$ cat config.mk
export PLATFORM = asap7
export DESIGN_NAME = avalon_pio_out_pulse
export DESIGN_NICKNAME = d
export VERILOG_FILES = /design/src/rtl/avalon_pio_out_pulse.sv
export SDC_FILE = /design/constraint.sdc
export NUM_CORES = 1
export LEC_CHECK = 0
export BUFFER_PORTS_ARGS = -buffer_cell BUFx4_ASAP7_75t_R
export CAP_MARGIN = 20
export CORE_MARGIN = 2.5
export CORE_UTILIZATION = 50
export CORNER = TC
export CTS_CLUSTER_SIZE = 16
export DETAILED_ROUTE_END_ITERATION = 8
export PLACE_DENSITY = 0.73
export SETUP_SLACK_MARGIN = 40.0
export SYNTH_ARGS = -nofsm -noshare
export SYNTH_HDL_FRONTEND = slang
export SYNTH_SLANG_ARGS = --single-unit
$ cat constraint.sdc
# times in ps, capacitances in fF
create_clock -name clk -period 425 [get_ports clk]
set_input_delay 127.5 -clock clk [delete_from_list [all_inputs] [get_ports clk]]
set_output_delay 127.5 -clock clk [all_outputs]
set_load 0.5 [all_outputs]
$ cat src/rtl/avalon_pio_out_pulse.sv
// Avalon-MM output PIO with set/clear/toggle registers and timed auto-clear pulses.
// Optional sticky pulse-done interrupt is enabled by defining PIO_PULSE_IRQ_EN.
module avalon_pio_out_pulse #(
  parameter int                   WIDTH             = 8,
  parameter int                   PULSE_W           = 16,
  parameter logic [WIDTH-1:0]     RESET_VALUE       = '0,
  parameter logic [PULSE_W-1:0]   DEFAULT_PULSE_LEN = PULSE_W'(1)
) (
  input  logic              clk,
  input  logic              reset_n,
  input  logic [2:0]        address,
  input  logic              chipselect,
  input  logic              write_n,
  input  logic [31:0]       writedata,
  output logic [31:0]       readdata,
  output logic [WIDTH-1:0]  out_port,
  output logic              irq
);

  localparam logic [2:0] ADDR_DATA   = 3'd0;
  localparam logic [2:0] ADDR_LEN    = 3'd1;
  localparam logic [2:0] ADDR_STATUS = 3'd2;
  localparam logic [2:0] ADDR_SET    = 3'd4;
  localparam logic [2:0] ADDR_CLEAR  = 3'd5;
  localparam logic [2:0] ADDR_TOGGLE = 3'd6;
  localparam logic [2:0] ADDR_PULSE  = 3'd7;

  logic [WIDTH-1:0]   data_out, data_nxt;
  logic [WIDTH-1:0]   pulse_mask, mask_nxt;
  logic [PULSE_W-1:0] pulse_len, len_nxt;
  logic [PULSE_W-1:0] counter, counter_nxt;
  logic [PULSE_W-1:0] len_eff;
  logic               busy, busy_nxt;
  logic               wr, expire, override;
  logic [WIDTH-1:0]   wd;
  logic               unused_writedata;

  assign wr      = chipselect & ~write_n;
  assign wd      = writedata[WIDTH-1:0];
  assign len_eff = (pulse_len == '0) ? PULSE_W'(1) : pulse_len;
  assign expire  = busy && (counter == PULSE_W'(1));
  assign unused_writedata = &{1'b0, writedata};

  // Expiry is resolved first; the bus write then acts on the post-expiry value.
  always_comb begin
    data_nxt    = data_out;
    mask_nxt    = pulse_mask;
    len_nxt     = pulse_len;
    counter_nxt = busy ? counter - PULSE_W'(1) : counter;
    busy_nxt    = busy;
    override    = 1'b0;

    if (expire) begin
      data_nxt    = data_out & ~pulse_mask;
      mask_nxt    = '0;
      busy_nxt    = 1'b0;
      counter_nxt = '0;
    end

    if (wr) begin
      unique case (address)
        ADDR_DATA: begin
          data_nxt = wd;
          mask_nxt = '0;
          override = 1'b1;
        end
        ADDR_LEN: len_nxt = writedata[PULSE_W-1:0];
        ADDR_SET: begin
          data_nxt = data_nxt | wd;
          mask_nxt = mask_nxt & ~wd;
          override = 1'b1;
        end
        ADDR_CLEAR: begin
          data_nxt = data_nxt & ~wd;
          mask_nxt = mask_nxt & ~wd;
          override = 1'b1;
        end
        ADDR_TOGGLE: begin
          data_nxt = data_nxt ^ wd;
          mask_nxt = mask_nxt & ~wd;
          override = 1'b1;
        end
        ADDR_PULSE: begin
          if (wd != '0) begin
            data_nxt    = data_nxt | wd;
            mask_nxt    = mask_nxt | wd;
            counter_nxt = len_eff;
            busy_nxt    = 1'b1;
          end
        end
        default: ;
      endcase
    end

    // A CPU write that empties the mask cancels the pulse silently.
    if (override && mask_nxt == '0) begin
      busy_nxt    = 1'b0;
      counter_nxt = '0;
    end
  end

  always_ff @(posedge clk) begin
    if (!reset_n) begin
      data_out   <= RESET_VALUE;
      pulse_mask <= '0;
      pulse_len  <= DEFAULT_PULSE_LEN;
      counter    <= '0;
      busy       <= 1'b0;
    end else begin
      data_out   <= data_nxt;
      pulse_mask <= mask_nxt;
      pulse_len  <= len_nxt;
      counter    <= counter_nxt;
      busy       <= busy_nxt;
    end
  end

`ifdef PIO_PULSE_IRQ_EN
  logic irq_q;

  // Set on expiry takes priority over a clearing STATUS write.
  always_ff @(posedge clk) begin
    if (!reset_n) begin
      irq_q <= 1'b0;
    end else if (expire) begin
      irq_q <= 1'b1;
    end else if (wr && address == ADDR_STATUS) begin
      irq_q <= 1'b0;
    end
  end

  assign irq = irq_q;
`else
  assign irq = 1'b0;
`endif

  always_comb begin
    readdata = '0;
    unique case (address)
      ADDR_DATA: readdata = 32'(data_out);
      ADDR_LEN:  readdata = 32'(pulse_len);
      ADDR_STATUS: begin
        readdata     = 32'(pulse_mask);
        readdata[31] = busy;
        readdata[30] = irq;
      end
      default: readdata = '0;
    endcase
  end

  assign out_port = data_out;

endmodule

# After elaboration in Yosys (flattened, before gate mapping)
# Index checks and enable logic that the tools add are counted.
[totals]
ff_bits = 49
output_inout_bits = 41
[classes]
n_addsub = 1
eq_ne = 7
muxes = 21
bitwise = 11
reduce_logical = 10
[ops]
columns = ["operator", "n"]
rows = [
  ["2-to-1 mux 16 bit", 6],
  ["case mux 32 bit (3 select lines)", 1],
  ["2-to-1 mux 8 bit", 6],
  ["case mux 8 bit (5 select lines)", 1],
  ["AND 8 bit", 3],
  ["case mux 8 bit (3 select lines)", 1],
  ["== test 16 x 1 -> 1 bit (second input constant)", 1],
  ["zero test 16 bit", 1],
  ["inverter 8 bit", 2],
  ["OR 8 bit", 2],
  ["subtractor 16 x 1 -> 16 bit (second input constant)", 1],
  ["== test 3 bit (second input constant)", 4],
  ["zero test 8 bit", 1],
  ["nonzero test 8 bit", 1],
  ["bitwise XOR 8 bit", 1],
  ["2-to-1 mux 1 bit", 6],
  ["OR reduction 4 bit", 1],
  ["== test 3 x 1 -> 1 bit (second input constant)", 1],
  ["== test 3 x 2 -> 1 bit (second input constant)", 1],
  ["zero test 3 bit", 1],
  ["OR reduction 3 bit", 1],
  ["logical AND 1 bit", 2],
  ["inverter 1 bit", 2],
  ["AND reduction 2 bit", 1],
  ["2 further kinds", 2],
]

# Logic depth before layout (Yosys ltp)
# Gate-level depths: netlist of the first run.
[depth]
depth_word = 10
mapped_depth = 9

# Least setup slack after synthesis of the first run
# No wires, ideal clock.
[synth_path]
path_kind = "input -> output"
from = "input address[0]"
to = "output readdata[3]"
t_arrival_ps = 285.9
slack_ps = 11.6
cell_stages = 5
path_cell_list = "BUFx2 > NAND2x1 > BUFx2 > OAI22x1 > AND2x2"
[synth_via]
elab_chain_cells = 2
word_cells_on_any_way = 4
classes_between = "eq/ne (2); mux (1); reduce/logical (1)"
[synth_lines]
columns = ["element", "line", "source"]
rows = [
  ["from (decl)", "11", "input logic [2:0] address,"],
  ["== test 3 x 2 -> 1 bit, or another cell as far along", "139", "unique case (address)"],
  ["case mux 32 bit (3 select lines) *", "139", ""],
  ["to (decl)", "15", "output logic [31:0] readdata,"],
]
# Mark *: on every way between the ends. The rest lies on a longest branch, timed or not.

# Worst setup path after layout of the first run
[layout_path]
from = "input address[1]"
to = "output readdata[6]"
# Same word-level chain as after synthesis.

==> results.cfg, run 1 <==
[sta]
hold_viol = 0
period_share_pct = 91.2
setup_viol = 0
layout_min_cycle_time_ps = 388
hold_slack_ps = 84.9
clock_skew_ps = 6.54
slew_headroom_pct = 69.3
rsz0062_at_grt = yes
fin_ws_ps = 37.4
tns_ps = 0
fmax_mhz = 2580
finalMaxSlewViolations = 0
worstMarginPinSlew_ps = 98.1

[clocking]
insertion_delay_ps = 61
cts_root_buf = BUFx2
cts_hold_buf = 0
clkTransAtPathRegs_ps = 52
ctsHtreeMaxLevel = 2
numCtsBuffers = 5
cts_sinks = 49
cts_tree = built
cts_buffer_depth = 2

[floorplan]
start_util_pct = 51.8
chipHeight_um = 14.7
rows = 35
fp.dieW_um = 14.7
dieArea_um2 = 217
coreArea_um2 = 91.3
io_pins = 80

[hold_path]
whs_path_depth = 2
min_path_type = flip-flop to flip-flop
worstHoldStart = pulse_len[0]
min_to = pulse_len[0]

[routing]
ant_nets = 0
routedWlPerCell_um = 2.23
wl_um = 1170
vias = 3852
wl_m3_um = 554
m4_length_um = 139
remaining_drc_errors = 0
dr.pass1.iters = 3
vias_per_cell = 7.34
wl_m2_um = 430
drtIter0Drc = 117

[layout]
num_antenna_cells = 0
nets = 493
postLayoutCoreUtil_pct = 63.1
final_cell_area_um2 = 57.6
fillCellCount = 502
syn_to_final_growth_pct = 21.8
drive_gt1_share_pct = 46.2

[grt]
grt_pass1_vias = 3472
grt_max_degree = 43
grt_pass1_wl_um = 1790
grt_use_total_pct = 6.35
globalRouteOverflowTotal = 0

[critical_path]
crit_chain = BUFx12f > BUFx12f > AND2x4 > AO21x1 > OAI22x1 > AND2x2 > BUFx6f
rr_worst_depth = 7
timing.critical_path.to_type = primary output
ff2ff_setup_slack_ps = 51
crit_top_cell = BUFx12f
critPathRequiredTime_ps = 298
max_stage_delay_ps = 24
crit_arrival_ps = 260
cp_slowest_cell = AND2x2
startpoint_type = primary input
r2r_end = counter[7]
cp_max_fo = 7
critPathKind = primary input to primary output
r2r-start = counter[12]

[synthesis]
synth_area_per_cell_um2 = 0.123
ys_types = 34
ys_seq_elements = 49
netlist_area_um2 = 47.3
synthCells = 386
async_reset_ff_share_pct = 0
ys_warn_count = 1
ys_seq_area_share_pct = 30.2
ys.flop_type = DFFHQNx1

[place]
place_ws_ps = 1.59
hpwl_um = 867
port_buffers = 47
place_congestion = 0.581
place_area_um2 = 54.3

[run_status]
run_status = finished, final reports clean

[power_and_ir_drop]
ir_drop_mv = 1.62
power_density_mw_per_mm2 = 4870
leakagePower_nw = 60.5

[flow_run]
cap_violations = 0
[cells in the final DEF (no fill, tap or decap), types with 2 or more instances in the layout]
cell type	synthesis	routed
DFFHQNx1	49	49
NAND2x1	45	44
OA211x2	40	40
BUFx4	0	38
INVx1	30	27
AND2x2	30	26
AO21x1	26	26
BUFx3	1	24
OA21x2	21	21
TIELOx1	1	16
BUFx6f	3	13
NOR2x1	13	12
AO32x1	11	11
XNOR2x2	11	11
AOI21x1	10	10
OAI22x1	9	9
OAI21x1	8	8
AND4x1	8	8
AOI211x1	8	8
AND3x1	6	6
BUFx2	30	5
OR2x2	4	4
AND2x4	0	4
AND4x2	4	4
BUFx4f	3	4
OR3x1	3	3
BUFx12f	0	3
INVx8	0	2
OR5x1	2	2
OR4x1	1	2
AND5x1	2	2
[cell usage after synthesis, types with 2 or more instances]
library cell | instances | area (µm²)
BUFx4f | 3 | 0.350
AO32x1 | 11 | 1.28
AND4x2 | 4 | 0.467
OR3x1 | 3 | 0.262
OAI21x1 | 8 | 0.933
OA211x2 | 40 | 4.67
OR2x2 | 4 | 0.350
OA21x2 | 21 | 2.14
AOI211x1 | 8 | 1.40
NAND2x1 | 45 | 3.94
AO21x1 | 26 | 2.27
AND5x1 | 2 | 0.233
OAI22x1 | 9 | 1.31
AND2x2 | 30 | 2.62
BUFx6f | 3 | 0.437
AOI21x1 | 10 | 1.17
BUFx2 | 30 | 2.19
AND4x1 | 8 | 0.816
INVx1 | 30 | 1.31
AND3x1 | 6 | 0.525
DFFHQNx1 | 49 | 14.3
XNOR2x2 | 11 | 1.76
OR5x1 | 2 | 0.233
NOR2x1 | 13 | 1.14
[flip-flops by register name (all words and copies together), names as in the netlist]
register and cells:
busy 1, counter 16, out_port 8, pulse_len 16
pulse_mask 8
[metal layers]
metal	vias up	global-route usage, %	part of all wire (%)
M5	0	1.76	4.0
M7	-	0	0
M1	1483	-	-
M2	2088	13.9	37
M6	0	0	0
M3	242	12.5	47
M4	39	2.74	12
[worst max path at each step]
stage / cells after the start / to / start
floorplan: 8 / counter[10] / write_n
global placement: 7 / readdata[6] / address[1]
detailed placement: 7 / readdata[6] / address[1]
CTS: 7 / readdata[31] / address[1]
global route: 7 / readdata[6] / address[1]
finish: 7 / readdata[6] / address[1]
[metrics by stage]
step / power, W / cells
after floorplan: 0.000197 / 401
after global placement: 0.000211 / 504
after detailed placement: 0.000212 / 504
after CTS: 0.000278 / 520
after global routing: 0.000288 / 525
final: 0.000280 / 525
[cell families after synthesis]
logic type	share of synthesized area [%]
AOI/OAI and AO/OA	32.7
xor gates and xnor gates	4.07
buffers and inverters	9.24
DFF	30.2
other	0.0924
and+or+nand+nor	23.7
[layout make-up]
cell class	instances	area, µm²	area share (%)
inverter	30	1.53	2.66
clock buffer	5	0.365	0.633
tap	70	2.04	3.54
timing repair buffer	82	9.13	15.8
clock inverter	3	0.510	0.886
multi-input combinational	270	29.1	50.4
tie	16	0.700	1.21
sequential	49	14.3	24.8
[critical path, delay by kind of cell]
family	cells	cell delay [ps]
buffers and inverters	3	50
AND/OR/NAND/NOR	2	41
AO/OA/AOI/OAI	2	38
[repair_timing]
item,in CTS,in global routing
resized for setup,27,11
setup endpoints to repair,17,30
setup buffers,6,4
cloned,2,1
pin swaps,12,10
[where the power goes]
| part | switching [W] | leakage, nW | total [W] | internal, W |
|---|---|---|---|---|
| sequential | 0.00000423 | 10.8 | 0.000145 | 0.000141 |
| clock | 0.0000511 | 0.713 | 0.0000680 | 0.0000169 |
| combinational | 0.0000313 | 49.0 | 0.0000677 | 0.0000363 |
| total | 0.0000866 | 60.5 | 0.000280 | 0.000194 |
(Power assumes the default switching activity.)
==> run 2, diff against run 1 <==
--- a/config.mk
+++ b/config.mk
@@ -13,6 +13,7 @@
 export CTS_CLUSTER_SIZE = 16
 export DETAILED_ROUTE_END_ITERATION = 8
 export PLACE_DENSITY = 0.73
+export REMOVE_ABC_BUFFERS = 1
 export SETUP_SLACK_MARGIN = 40.0
 export SYNTH_ARGS = -nofsm -noshare
 export SYNTH_HDL_FRONTEND = slang
==> run 2 against run 1 <==
  * Global-route usage increased by 0.26 points
  * Critical path type unchanged
  * Critical endpoint is now readdata[4]
  * Fmax decreased by 1.2%
  * Sequential cell count unchanged
  * Clock skew increased by 0.58 ps
  * Largest power group unchanged
==> results.cfg, run 2 (same netlist as run 1, synthesis figures left out) <==
[power_and_ir_drop]
leakagePower_nw = 61.2
switching_power_w = 0.0000823
power_density_mw_per_mm2 = 4800
swShare_pct = 29.7
internal_power_w = 0.000195
ir_drop_mv = 1.65
p_seq_share_pct = 52.1
total_power_w = 0.000277
p_comb_share_pct = 25.0
p_clk_share_pct = 22.9

[place]
place_congestion = 0.560
port_buffers = 47
hpwl_um = 900
place_area_um2 = 54.5

[critical_path]
r2r_end = counter[3]
rr_worst_depth = 7
cp_max_fo = 7
critPathKind = primary input to primary output
critPathRequiredTime_ps = 298
r2r-start = counter[15]
crit_arrival_ps = 265
ff2ff_setup_slack_ps = 52
startpoint_type = primary input
timing.critical_path.to_type = primary output

[floorplan]
chipHeight_um = 14.7
start_util_pct = 51.8
io_pins = 80
coreArea_um2 = 91.3
dieArea_um2 = 217
fp.dieW_um = 14.7
rows = 35

[sta]
slew_headroom_pct = 64.7
finalMaxSlewViolations = 0
fmax_mhz = 2550
rsz0062_at_grt = yes
clock_skew_ps = 7.12
worstMarginPinSlew_ps = 113
tns_ps = 0
hold_viol = 0
layout_min_cycle_time_ps = 392
setup_viol = 0
period_share_pct = 92.3

[layout]
num_antenna_cells = 0
final_cell_area_um2 = 57.8
nets = 498
final_cell_mix = DFFHQNx1, NAND2x1, OA211x2
multi_input_area_um2 = 29.1
largestRegisters = counter (16), pulse_len (16)
seq_area_um2 = 14.3
drive_gt1_share_pct = 46.3
final_common_cell = DFFHQNx1
syn_to_final_growth_pct = 22.1
fillCellCount = 512
postLayoutCoreUtil_pct = 63.3

[clocking]
cts_hold_buf = 0
cts_sinks = 49
ctsHtreeMaxLevel = 2
cts_root_buf = BUFx2
numCtsBuffers = 5
insertion_delay_ps = 60
clkTransAtPathRegs_ps = 46
cts_tree = built
cts_buffer_depth = 2

[hold_path]
min_path_type = flip-flop to flip-flop
min_to = pulse_len[0]
worstHoldStart = pulse_len[0]
whs_path_depth = 2

[routing]
wl_um = 1220
vias = 3907
routedWlPerCell_um = 2.31
remaining_drc_errors = 0
drtIter0Drc = 143
dr.pass1.iters = 2
ant_nets = 0
vias_per_cell = 7.37

[run_status]
run_status = finished, final reports clean

[grt]
grt_use_total_pct = 6.60
grt_pass1_wl_um = 1850
grt_max_degree = 43
globalRouteOverflowTotal = 0
grt_pass1_vias = 3506

[flow_run]
cap_violations = 0
-- run 2: cell count changes in the layout (fill, tap and decap cells not counted), sizes merged --
cell / previous run / this run
CKINVDC: 1 / 0
BUF: 87 / 93
-- run 2: per-layer routing --
metal  GRT usage, %  routed length, µm  up-vias
M2             14.6                436     2073
M6                0                  0        0
M1                -                  -     1493
M3             13.0                578      295
M7                0                  0        -
M4             2.74                161       46
M5             1.70                 47        0
-- run 2: per-stage QoR --
stage          hold WS, ps  setup slack, ps  cells
2_1_floorplan         78.6             -107    364
3_3_place_gp          85.4             1.59    508
3_5_place_dp          86.0           -0.757    508
4_1_cts               85.0             34.8    525
5_1_grt               87.6             27.6    530
6_report              85.4             32.6    530
-- run 2: worst max path at each step --
stage / from / to / slack (ps) / cells past startpoint
6_report: address[1] / readdata[4] / 33 / 7
5_1_grt: address[0] / readdata[8] / 28 / 6
4_1_cts: address[0] / readdata[4] / 35 / 7
3_5_place_dp: address[1] / readdata[7] / -0.8 / 7
3_3_place_gp: address[1] / counter[8] / 2 / 9
2_1_floorplan: address[1] / pulse_len[0] / -107 / 6
-- run 2: power by group through the flow --
stage,registers (W),clock network (W),logic (W)
after floorplan,0.000151,0,0.0000377
after global placement,0.000151,0,0.0000609
after detailed placement,0.000151,0,0.0000615
after CTS,0.000145,0.0000642,0.0000670
after global routing,0.000145,0.0000677,0.0000724
final,0.000145,0.0000635,0.0000693
-- run 2: area by class of cell --
| class | instances | share of cell area [%] |
|---|---|---|
| clock buffers | 6 | 0.757 |
| flip-flops and latches | 49 | 24.7 |
| clock inverters | 2 | 0.303 |
| well taps | 70 | 3.53 |
| inverters | 30 | 2.47 |
| tie cells | 16 | 1.21 |
| repair buffers | 87 | 16.6 |
| multi-input cells | 270 | 50.4 |
-- run 2: critical path: stages --
cell and delay (ps):
BUFx12f 15, BUFx12f 20, AND2x2 19, AO21x1 23
OAI22x1 14, AND2x2 22, BUFx4 22
-- run 2: what timing repair did --
item / 4_1_cts / 5_1_grt
setup buffers: 8 / 4
hold endpoints to repair: 0 / 0
pin swaps: 9 / 10
resized for setup: 29 / 11
cloned: 1 / 1
endpoints found under the setup margin: 19 / 31
==> run 3, diff against run 2 <==
--- a/config.mk
+++ b/config.mk
@@ -7,12 +7,12 @@
 export LEC_CHECK = 0
 export BUFFER_PORTS_ARGS = -buffer_cell BUFx4_ASAP7_75t_R
 export CAP_MARGIN = 20
-export CORE_MARGIN = 2.5
-export CORE_UTILIZATION = 50
+export CORE_MARGIN = 0.75
+export CORE_UTILIZATION = 56
 export CORNER = TC
 export CTS_CLUSTER_SIZE = 16
 export DETAILED_ROUTE_END_ITERATION = 8
-export PLACE_DENSITY = 0.73
+export PLACE_DENSITY = 0.81
 export REMOVE_ABC_BUFFERS = 1
 export SETUP_SLACK_MARGIN = 40.0
 export SYNTH_ARGS = -nofsm -noshare
==> run 3 against run 2 <==
  * Critical path depth is 1 higher
  * Sequential cell count stayed put
  * Fmax is 0.49% higher
  * Core utilization is 7.4 points higher
  * Worst setup slack better by 1.9 ps
  * Critical endpoint unchanged
==> results.cfg, run 3 (same netlist as run 1, synthesis figures left out) <==
[power_and_ir_drop]
p_seq_share_pct = 51.1
power_density_mw_per_mm2 = 4910
p_clk_share_pct = 24.6
p_comb_share_pct = 24.3
internal_power_w = 0.000202
switching_power_w = 0.0000815
swShare_pct = 28.7
ir_drop_mv = 1.74
leakagePower_nw = 61.5
total_power_w = 0.000283

[sta]
slew_headroom_pct = 69.1
worstMarginPinSlew_ps = 98.9
setup_viol = 0
hold_viol = 0
finalMaxSlewViolations = 0
period_share_pct = 91.9
clock_skew_ps = 6.80
fmax_mhz = 2560
layout_min_cycle_time_ps = 391
rsz0062_at_grt = yes

[clocking]
cts_sinks = 49
clkTransAtPathRegs_ps = 45
insertion_delay_ps = 59
cts_hold_buf = 0
cts_root_buf = BUFx2
ctsHtreeMaxLevel = 2
cts_tree = built
numCtsBuffers = 5
cts_buffer_depth = 2

[place]
hpwl_um = 760
dp_cells = 502
port_buffers = 47
place_area_um2 = 54.2
place_congestion = 0.611

[critical_path]
cp_slowest_cell = AND2x2
r2r-start = counter[15]
r2r_end = counter[2]
max_stage_delay_ps = 23
ff2ff_setup_slack_ps = 44
crit_chain = BUFx12f > INVx8 > BUFx12f > BUFx12f > AO21x1 > OAI22x1 > AND2x2 > BUFx6f
cp_max_fo = 7
timing.critical_path.to_type = primary output
crit_arrival_ps = 263
critPathKind = primary input to primary output
startpoint_type = primary input
rr_worst_depth = 7
crit_top_cell = BUFx12f
cp-endpoint = readdata[4]
critPathLaunch = address[1]
path_depth = 8
path_buf_inv = 5
critPathRequiredTime_ps = 298
path_delay_family = buffers and inverters

[layout]
final_cell_mix = DFFHQNx1, NAND2x1, OA211x2
postLayoutCoreUtil_pct = 70.7
num_antenna_cells = 0
final_common_cell = DFFHQNx1
drive_gt1_share_pct = 46.2
seq_area_um2 = 14.3
multi_input_area_um2 = 29.2
fillCellCount = 419
nets = 497
largestRegisters = counter (16), pulse_len (16)
final_cell_area_um2 = 57.8
syn_to_final_growth_pct = 22.2
fin_cells = 525

[routing]
drtIter0Drc = 127
dr.pass1.iters = 4
vias_per_cell = 7.47
routedWlPerCell_um = 2.05
ant_nets = 0
wl_um = 1080
remaining_drc_errors = 0
vias = 3922

[floorplan]
rows = 33
io_pins = 80
start_util_pct = 57.8
fp.dieW_um = 10.7
chipHeight_um = 10.7
coreArea_um2 = 81.8
dieArea_um2 = 114

[grt]
grtUsagem3_pct = 24.4
grt_max_degree = 43
grt_pass1_wl_um = 1650
m4_usage_pct = 1.48
grt_pass1_vias = 3619
grt_use_total_pct = 11.4
grtUsagem2_pct = 25.8
busiest_layer = M2
globalRouteOverflowTotal = 0

[flow_run]
cap_violations = 0

[run_status]
run_status = finished, final reports clean

[hold_path]
worstHoldStart = pulse_len[0]
min_path_type = flip-flop to flip-flop
## run 3: layer usage
layer | up-vias | wire length (µm)
M2 | 2064 | 378
M1 | 1491 | -
M7 | - | 0
M3 | 313 | 551
M6 | 2 | 0
M5 | 3 | 36
M4 | 49 | 112
## run 3: area by class of cell
class	count	share of cell area, %
timing repair buffer	86	16.5
clock buffer	6	0.984
multi-input combinational	270	50.5
tie	16	1.21
sequential	49	24.7
tap	66	3.33
clock inverter	2	0.252
inverter	30	2.47
## run 3: what timing repair did
action	4_1_cts	5_1_grt
cloned	0	1
setup endpoints to repair	17	30
setup buffers	10	4
pin swaps	15	2
resized for setup	38	1
## run 3: worst min-delay path, stage by stage (launching register included)
cell      delay, ps
DFFHQNx1         73
NAND2x1          12
AO21x1           20
## run 3: per-stage QoR
| stage | hold WS (ps) | setup slack, ps | TNS (ps) |
|---|---|---|---|
| 6_report | 83.8 | 34.5 | 0 |
| 5_1_grt | 85.3 | 30.2 | 0 |
| 3_5_place_dp | 84.4 | 4.89 | 0 |
| 2_1_floorplan | 78.6 | -107 | -2088 |
| 4_1_cts | 83.6 | 36.0 | 0 |
| 3_3_place_gp | 84.6 | 5.32 | 0 |
## run 3: power groups by stage
stage                     registers (W)  logic [W]  clock network, W
after floorplan                0.000151  0.0000377                 0
after global placement         0.000151  0.0000599                 0
after detailed placement       0.000151  0.0000605                 0
after CTS                      0.000145  0.0000669         0.0000702
after global routing           0.000145  0.0000716         0.0000727
final                          0.000145  0.0000690         0.0000697
## run 3: how the worst min path moves through the flow
stage | slack, ps | cells past startpoint | to
floorplan | 79 | 2 | pulse_len[0]
global placement | 85 | 2 | pulse_len[0]
detailed placement | 84 | 2 | pulse_len[0]
CTS | 84 | 2 | pulse_len[0]
global route | 85 | 2 | pulse_len[0]
finish | 84 | 2 | pulse_len[0]
